[src/rtl/regfile_dump_unit.sv]
// Walks the register file after end-of-program and streams each register over
// valid/ready, keeping a running XOR checksum of the accepted words.
module regfile_dump_unit #(
    parameter int unsigned NUM_REGS = 32,
    parameter int unsigned ADDR_W   = 5,
    parameter int unsigned DATA_W   = 32
) (
    input  logic              _clock,
    input  logic              _reset,
    input  logic              halt_i,
    output logic [ADDR_W-1:0] rf_raddr,
    input  logic [DATA_W-1:0] rf_rdata,
    output logic              dump_valid,
    input  logic              dump_ready,
    output logic [ADDR_W-1:0] dump_index,
    output logic [DATA_W-1:0] dump_data,
    output logic [DATA_W-1:0] checksum,
    output logic              busy,
    output logic              done
);

    localparam logic [ADDR_W-1:0] LAST_IDX = ADDR_W'(NUM_REGS - 1);

    typedef enum logic [1:0] {
        IDLE  = 2'd0,
        FETCH = 2'd1,
        SEND  = 2'd2,
        DONE  = 2'd3
    } state_e;

    state_e            state_q, state_d;
    logic [ADDR_W-1:0] idx_q, idx_d;
    logic [ADDR_W-1:0] raddr_q, raddr_d;
    logic [ADDR_W-1:0] dindex_q, dindex_d;
    logic [DATA_W-1:0] data_q, data_d;
    logic [DATA_W-1:0] csum_q, csum_d;
    logic              valid_q, valid_d;
    logic              busy_q, busy_d;
    logic              done_q, done_d;

    always_ff @(posedge _clock) begin
        if (_reset) begin
            state_q  <= IDLE;
            idx_q    <= '0;
            raddr_q  <= '0;
            dindex_q <= '0;
            data_q   <= '0;
            csum_q   <= '0;
            valid_q  <= 1'b0;
            busy_q   <= 1'b0;
            done_q   <= 1'b0;
        end else begin
            state_q  <= state_d;
            idx_q    <= idx_d;
            raddr_q  <= raddr_d;
            dindex_q <= dindex_d;
            data_q   <= data_d;
            csum_q   <= csum_d;
            valid_q  <= valid_d;
            busy_q   <= busy_d;
            done_q   <= done_d;
        end
    end

    // Next-state logic; flag outputs are decoded from the next state so they stay registered.
    always_comb begin
        state_d  = state_q;
        idx_d    = idx_q;
        raddr_d  = raddr_q;
        dindex_d = dindex_q;
        data_d   = data_q;
        csum_d   = csum_q;

        case (state_q)
            IDLE: begin
                if (halt_i) begin
                    state_d = FETCH;
                    idx_d   = '0;
                    raddr_d = '0;
                end
            end
            FETCH: begin
                data_d   = rf_rdata;
                dindex_d = idx_q;
                state_d  = SEND;
            end
            SEND: begin
                if (dump_ready) begin
                    csum_d = csum_q ^ data_q;
                    if (idx_q == LAST_IDX) begin
                        state_d = DONE;
                    end else begin
                        idx_d   = idx_q + ADDR_W'(1);
                        raddr_d = idx_q + ADDR_W'(1);
                        state_d = FETCH;
                    end
                end
            end
            DONE: begin
                state_d = DONE;
            end
            default: begin
                state_d = IDLE;
            end
        endcase

        valid_d = (state_d == SEND);
        busy_d  = (state_d == FETCH) || (state_d == SEND);
        done_d  = (state_d == DONE);
    end

    assign rf_raddr   = raddr_q;
    assign dump_valid = valid_q;
    assign dump_index = dindex_q;
    assign dump_data  = data_q;
    assign checksum   = csum_q;
    assign busy       = busy_q;
    assign done       = done_q;

endmodule

[config.mk]
export PLATFORM = ihp-sg13g2
export DESIGN_NAME = regfile_dump_unit
export DESIGN_NICKNAME = d
export VERILOG_FILES = /design/src/rtl/regfile_dump_unit.sv
export SDC_FILE = /design/constraint.sdc
export NUM_CORES = 1
export LEC_CHECK = 0
export BUFFER_PORTS_ARGS = -buffer_cell sg13g2_buf_2
export CAP_MARGIN = 15
export CORE_MARGIN = 20
export CORE_UTILIZATION = 49
export CTS_BUF_LIST = sg13g2_buf_8
export CTS_CLUSTER_SIZE = 5
export DETAILED_ROUTE_END_ITERATION = 10
export PLACE_DENSITY = 0.79
export SYNTH_ARGS = -nofsm -noshare
export SYNTH_HDL_FRONTEND = slang
export SYNTH_SLANG_ARGS = --single-unit
[constraint.sdc]
create_clock -name _clock -period 0.8 [get_ports _clock]
set_input_delay 0.2 -clock _clock [delete_from_list [all_inputs] [get_ports _clock]]
set_output_delay 0.2 -clock _clock [all_outputs]
set_load 0.01 [all_outputs]
[Word level (Yosys, flattened, before mapping)]
Index checks and enable logic that the tools add are counted.
Storage, ports and cells
  logic and storage cells: 33
  input bits: 36
  bits in registers: 79
  output and inout port bits: 77
Cells by class
  bitwise operators: 1
  muxes and demuxes: 8
  equal/unequal tests: 10
  reduce and logical (&&, ||, !) cells: 5
  $add $sub $neg: 1
Operators with widths (number)
  $xor 32x32->32: 1
  $mux 5: 3
  $pmux 5 s2: 1
  $eq 2x2->1 const B: 4
  $pmux 2 s4: 1
  $mux 2: 3
  $ne 2x2->1 const B: 3
  $add 5x1->5 const B: 1
  $eq 5x5->1 const B: 1
  $eq 2x1->1 const B: 2
  $reduce_and 4->1: 1
  $logic_not 2->1: 1
  $reduce_and 2->1: 1
  $reduce_bool 2->1: 1
  $logic_or 1x1->1: 1

[Longest topological paths before layout]
Gate-level depths: netlist of the first run.
  depth in word-level cells: 6
  gate-level depth with buffers: 7
  mapped depth without buffers: 4

[Least setup slack after synthesis of the first run]
OpenSTA, ideal clock, no wires.
  kind: reg-to-reg
  from: register, netlist name rf_raddr[0]
  to: register raddr_q[1], in the netlist rf_raddr[1]
  slack: -0.072 ns
  arrival: 0.745 ns
  period minus slack after synthesis: 0.872 ns
  setup time: 0.126 ns
  buffers on the path: 0
  required time: 0.674 ns
  stages on the path, launching flop included: 5
  cells stage by stage: dfrbpq_1 and4_2 a21oi_1 nand3b_1 a21oi_1
RTL lines
  end signal: assignment: RTL line 55  | raddr_q <= raddr_d;
  end: declaration: RTL line 33  | logic [ADDR_W-1:0] raddr_q, raddr_d;

[Final worst setup path of the first run]
  from: register state_q[1]
  to: register data_q[13], in the netlist dump_data[13]
Between the ends
  cells in the longest elaborated chain, start to end: 1
RTL lines
  start: declaration: RTL line 31  | state_e state_q, state_d;
  start signal: assignment: RTL line 53  | state_q <= state_d;
  $eq 2x1->1: RTL line 74  | case (state_q)
  end signal: assignment: RTL line 57  | data_q <= data_d;
  end: declaration: RTL line 35  | logic [DATA_W-1:0] data_q, data_d;
No other way between the ends.
A chain may end at the register's enable or synchronous reset.

==> results of run 1 <==
[worst max-delay path, stage by stage, from the launching register on]
cell and delay, ns:
dfrbpq_2 0.21, buf_1 0.10, buf_8 0.08, inv_4 0.04, nand2_2 0.04, buf_8 0.10, buf_8 0.09, nand2_1 0.07
a21oi_2 0.08
[Yosys cell counts]
library cell | instances | share of area
a21oi_1 | 46 | 0.060
a21oi_2 | 1 | 0.0021
a221oi_1 | 3 | 0.0063
a22oi_1 | 1 | 0.0016
and2_1 | 2 | 0.0026
and4_2 | 1 | 0.0024
buf_1 | 8 | 0.0084
buf_16 | 3 | 0.020
buf_2 | 2 | 0.0026
buf_4 | 1 | 0.0021
buf_8 | 8 | 0.027
dfrbpq_1 | 79 | 0.56
inv_1 | 35 | 0.028
inv_2 | 1 | 0.0010
inv_4 | 1 | 0.0016
nand2_1 | 81 | 0.085
nand2b_1 | 4 | 0.0052
nand3_1 | 4 | 0.0052
nand3b_1 | 2 | 0.0037
nor2_1 | 40 | 0.042
nor2_2 | 31 | 0.049
nor2b_1 | 1 | 0.0013
nor3_1 | 2 | 0.0026
nor4_1 | 1 | 0.0016
nor4_2 | 1 | 0.0031
o21ai_1 | 4 | 0.0052
or2_1 | 2 | 0.0026
tiehi | 1 | 0.0010
xnor2_1 | 32 | 0.067
[metrics by stage]
| step | util | area, sq um | TNS, ns |
|---|---|---|---|
| floorplan | - | 7488 | -0.7444 |
| global placement | 0.6580 | 8847 | -4.837 |
| detailed placement | 0.6580 | 8847 | -7.187 |
| CTS | 0.7282 | 9791 | -3.897 |
| global route | 0.7510 | 10100 | -10.20 |
| finish | 0.7510 | 10100 | -7.230 |
[sequential cells by signal (all words and copies together) (netlist names)]
name and count:
done 1, checksum 32, state_q 2, dump_data 32, busy 1, dump_index 5
dump_valid 1, rf_raddr 5
[metal layers]
metal   vias to the layer above  track usage
Metal5                        -            0
Metal4                        2            0
Metal3                       56       0.1099
Metal2                     1450       0.2308
Metal1                     1748            -
[power by group through the flow]
stage | clock (mW) | sequential, mW | combinational (mW)
after global routing | 2.89 | 5.57 | 1.00
after floorplan | 0 | 5.63 | 0.361
final | 2.68 | 5.57 | 0.932
after CTS | 2.72 | 5.56 | 0.846
after global placement | 0 | 5.61 | 0.695
after detailed placement | 0 | 5.61 | 0.716
[cell type report]
cell class,instances,area [sq um],share of cell area
flip-flops and latches,79,3881,0.3844
multi-input cells,259,2716,0.2690
repair buffers,179,2241,0.2219
tie cells,79,573.4,0.05678
clock buffers,17,401.0,0.03971
inverters,37,219.5,0.02174
clock inverters,12,65.32,0.006469
[path summary, 6_finish.rpt]
check                                     to  slack, ns  cells after the start
hold reg to reg              busy$_SDFF_PP0_       0.30                      1
setup reg to reg  dump_data[13]$_SDFFE_PP0P_      -0.14                      8
setup / recovery  dump_data[13]$_SDFFE_PP0P_      -0.14                      8
hold / removal     dump_data[8]$_SDFFE_PP0P_       0.14                      3
[cells by family after synthesis]
| logic type | after synthesis | share of synthesized area |
|---|---|---|
| simple gates | 172 | 0.2062 |
| flops | 79 | 0.5597 |
| buf+inv | 59 | 0.09027 |
| compound gates | 55 | 0.07557 |
| xor+xnor | 32 | 0.06717 |
| other cells | 1 | 0.001050 |
[what timing repair did]
action                     in CTS  in global routing
pin swaps                      37                 14
setup buffers                   8                  3
setup endpoints to repair      79                 83
gates resized for setup        75                 38
==> impl_metrics.toml, run 1 <==
[run_status]
outcome = "finished, violations left"
violations = "max-fanout violations, negative setup slack"

[floorplanning]
ios = 113
rows = 30
tap_cells = 0
fp.coreArea_sq_um = 13440
dieWidth_um = 158.8
design.die.area_sq_um = 25210
die_h_um = 158.8
start_util = 0.5143

[route]
avgViaCountPerCell = 4.918
first_iter_violations = 173
drtPass1Iterations = 5
drt-wirelength-per-cell_um = 24.17
drt-total-wl_um = 16000
dr_wl_metal4_um = 270
dr.max_layer_used = "Metal5"
route.metal3.wl_um = 5884
drc = 0
vias = 3256
antenna_left = 0
wl_metal2_um = 9841

[synth]
ys_seq_area_frac = 0.5597
netlist_area_sq_um = 6915
yosys_warnings = 1
synth.distinct_cells = 29
ys_ff_latch = 79
netlist_instances = 398
avgSynthCellArea_sq_um = 17.37

[timing]
final_max_slew_viol_count = 0
period_minus_slack_ns = 0.9386
hold_viol_final = 0
finClkSkew_ns = 0.004807
fmax_mhz = 1065
worstMarginPinSlew_ns = 0.1894
setup-violations-final = 78
fin_ws_ns = -0.1386
holdWs_ns = 0.1423
layout_worst_path_cycle_share = 1.173
rsz0062_at_grt = "yes"
relSlewSlack = 0.9245
drv_fanout = 1

[grt]
track_usage = 0.08143
grt_pass1_wl_um = 23110
overflow = 0
antenna_found_initial = 0
first_global_vias = 3338
grt_max_degree = 17

[power]
internal_power_mw = 7.564
power_frac_comb = 0.102
power_frac_seq = 0.607
pwr_density_cell_nw_per_um2 = 908.8
clkPwrFrac = 0.292
peakVddDrop_mv = 52.48
fin_total_pwr_mw = 9.176
p_leak_nw = 292.1
switchingPower_mw = 1.612
swShare = 0.1757

[critical_path]
critPathLaunchType = "register"
startpoint = "state_q[1]$_SDFF_PP0_"
cp-end-kind = "register"
cp.required_ns = 0.90
timing.rr.start = "state_q[1]$_SDFF_PP0_"
worstPathArrival_ns = 1.04
path_class = "register to register"
worstPathMaxFanout = 8

[cts]
cts.htree.levels = 4
clk_path_buf_depth = 2
clockRootBuffer = "buf_8"
cts_tree = "done"
ctsHoldBuffers = 0
cts_buffers = 17
clkSinkCount = 79
clk_pin_slew_ns = 0.03
clock_latency_ns = 0.22

[placement]
place_ws_ns = -0.1823
place_inst = 622
portBuffers = 112
post-dp-hpwl_um = 11530
place_congestion = 0.5474

[finish]
layout_common_cells = "buf_2 (115), tiehi (79), dfrbpq_1 (73), buf_8 (48), inv_1 (47)"
layout-drive-gt1-share = 0.4305
n_antenna_cell = 0
fill_cells = 575
finalNetCount = 688
final_common_cell = "buf_2"
fin_cells = 662
area_growth_pct = 46.02

[hold_path]
hp-class = "input pin to register"
hold_path.startpoint = "rf_rdata[8]"

[job]
maxCapViolations = 0
No activity file was read; power rests on OpenSTA's default activity.
==> inputs of run 2 (changes only) <==
--- a/config.mk
+++ b/config.mk
@@ -8,11 +8,11 @@
 export BUFFER_PORTS_ARGS = -buffer_cell sg13g2_buf_2
 export CAP_MARGIN = 15
 export CORE_MARGIN = 20
-export CORE_UTILIZATION = 49
+export CORE_UTILIZATION = 45
 export CTS_BUF_LIST = sg13g2_buf_8
 export CTS_CLUSTER_SIZE = 5
 export DETAILED_ROUTE_END_ITERATION = 10
-export PLACE_DENSITY = 0.79
+export PLACE_DENSITY = 0.74
 export SYNTH_ARGS = -nofsm -noshare
 export SYNTH_HDL_FRONTEND = slang
 export SYNTH_SLANG_ARGS = --single-unit
==> impl_metrics.toml, run 2 (same netlist as run 1, synthesis figures left out) <==
[power]
power_frac_seq = 0.604
fin_total_pwr_mw = 9.214
pwr_density_cell_nw_per_um2 = 898.5
p_leak_nw = 369.8
peakVddDrop_mv = 27.24
swShare = 0.1773
internal_power_mw = 7.579
clkPwrFrac = 0.294
power_frac_comb = 0.102
switchingPower_mw = 1.634

[critical_path]
cpMostUsedCell = "buf_16"
cp.required_ns = 0.90
startpoint = "state_q[0]$_SDFF_PP0_"
cp-end-kind = "register"
crit_chain = "nand3b_1 > buf_4 > buf_16 > buf_16 > nor2_2 > xnor2_1 > nor2_1"
slowest_delay_ns = 0.19
timing.rr.start = "state_q[0]$_SDFF_PP0_"
worstPathArrival_ns = 1.00
slowest_stage = "dfrbpq_2"
critPathLaunchType = "register"
path_class = "register to register"
worstPathMaxFanout = 8

[timing]
final_max_slew_viol_count = 0
fmax_mhz = 1102
setup-violations-final = 76
period_minus_slack_ns = 0.9072
layout_worst_path_cycle_share = 1.134
hold_viol_final = 0
rsz0062_at_grt = "yes"
drv_fanout = 1
holdWs_ns = 0.1445
finClkSkew_ns = 0.003002
fin_ws_ns = -0.1072
relSlewSlack = 0.9192
finalSetupTns_ns = -5.170
worstMarginPinSlew_ns = 0.2025

[run_status]
violations = "max-fanout violations, negative setup slack"
outcome = "finished, violations left"

[route]
avgViaCountPerCell = 4.764
drt-total-wl_um = 15680
first_iter_violations = 118
antenna_left = 0
drtPass1Iterations = 4
drt-wirelength-per-cell_um = 23.22
drc = 0
vias = 3216

[cts]
cts.htree.levels = 4
cts_buffers = 17
clock_latency_ns = 0.22
clkSinkCount = 79
clk_pin_slew_ns = 0.03
clockRootBuffer = "buf_8"
clk_path_buf_depth = 2
cts_tree = "done"

[grt]
track_usage = 0.07563
grt_max_degree = 17
overflow = 0
grt_pass1_wl_um = 22780
antenna_found_initial = 0
first_global_vias = 3327

[placement]
postPlaceCellArea_sq_um = 8800
place_inst = 623
place_ws_ns = -0.1349
place_congestion = 0.5101
post-dp-hpwl_um = 11410
portBuffers = 112

[floorplanning]
ios = 113
fp.coreArea_sq_um = 14920
rows = 32
tap_cells = 0
start_util = 0.4634
dieWidth_um = 164.0
die_h_um = 164.0
design.die.area_sq_um = 26880

[finish]
fin_util = 0.6873
fill_cells = 709
final_area_sq_um = 10260
layout_common_cells = "buf_2 (122), tiehi (79), dfrbpq_1 (72), inv_1 (49), nand2_1 (41)"
final_common_cell = "buf_2"
area_growth_pct = 48.31
finalNetCount = 698
fin_cells = 675
layout-drive-gt1-share = 0.4430
n_antenna_cell = 0

[hold_path]
hold_path.startpoint = "rf_rdata[8]"
hp-class = "input pin to register"

[job]
maxCapViolations = 0
## run 2: cell count changes in the layout (fill, tap and decap cells not counted), sizes merged
cell and change:
inv +3, buf +10
## run 2: final cells by class
class / instances / area, sq um / share of cell area
Clock buffer: 17 / 401.0 / 0.03910
Clock inverter: 15 / 81.65 / 0.007962
Inverter: 37 / 210.5 / 0.02052
Multi-Input combinational cell: 259 / 2772 / 0.2703
Sequential cell: 79 / 3883 / 0.3786
Tie cell: 79 / 573.4 / 0.05591
Timing Repair Buffer: 189 / 2333 / 0.2275
## run 2: power groups by stage
stage	combinational (mW)	sequential [mW]	clock, mW
final	0.944	5.57	2.71
after global routing	1.02	5.57	2.93
after CTS	0.783	5.56	2.76
after detailed placement	0.680	5.61	0
after global placement	0.669	5.61	0
after floorplan	0.361	5.63	0
## run 2: worst max-delay path: cells and delay by family, from the launching register on
family / cells / cell delay, ns
XOR/XNOR: 1 / 0.07
AND/OR/NAND/NOR: 3 / 0.24
buffers and inverters: 3 / 0.29
flip-flops: 1 / 0.19
## run 2: final timing paths
check | endpoint | slack, ns | depth (start not counted)
min | dump_data[8]$_SDFFE_PP0P_ | 0.14 | 3
max reg2reg | checksum[12]$_SDFFE_PP0P_ | -0.11 | 7
min reg2reg | dump_index[2]$_SDFFE_PP0P_ | 0.31 | 2
max | checksum[12]$_SDFFE_PP0P_ | -0.11 | 7
## run 2: what timing repair did
action | in CTS | in global routing
setup buffers | 7 | 14
hold buffers | 0 | 0
endpoints found under the setup margin | 74 | 85
resized for setup | 57 | 72
pin swaps | 28 | 44
## run 2: routing by layer
layer / wire length, um / track usage / up-vias
Metal1: - / - / 1769
Metal2: 9571 / 0.2076 / 1412
Metal3: 5852 / 0.1067 / 35
Metal4: 252 / 0.0003429 / 0
Metal5: 0 / 0 / -
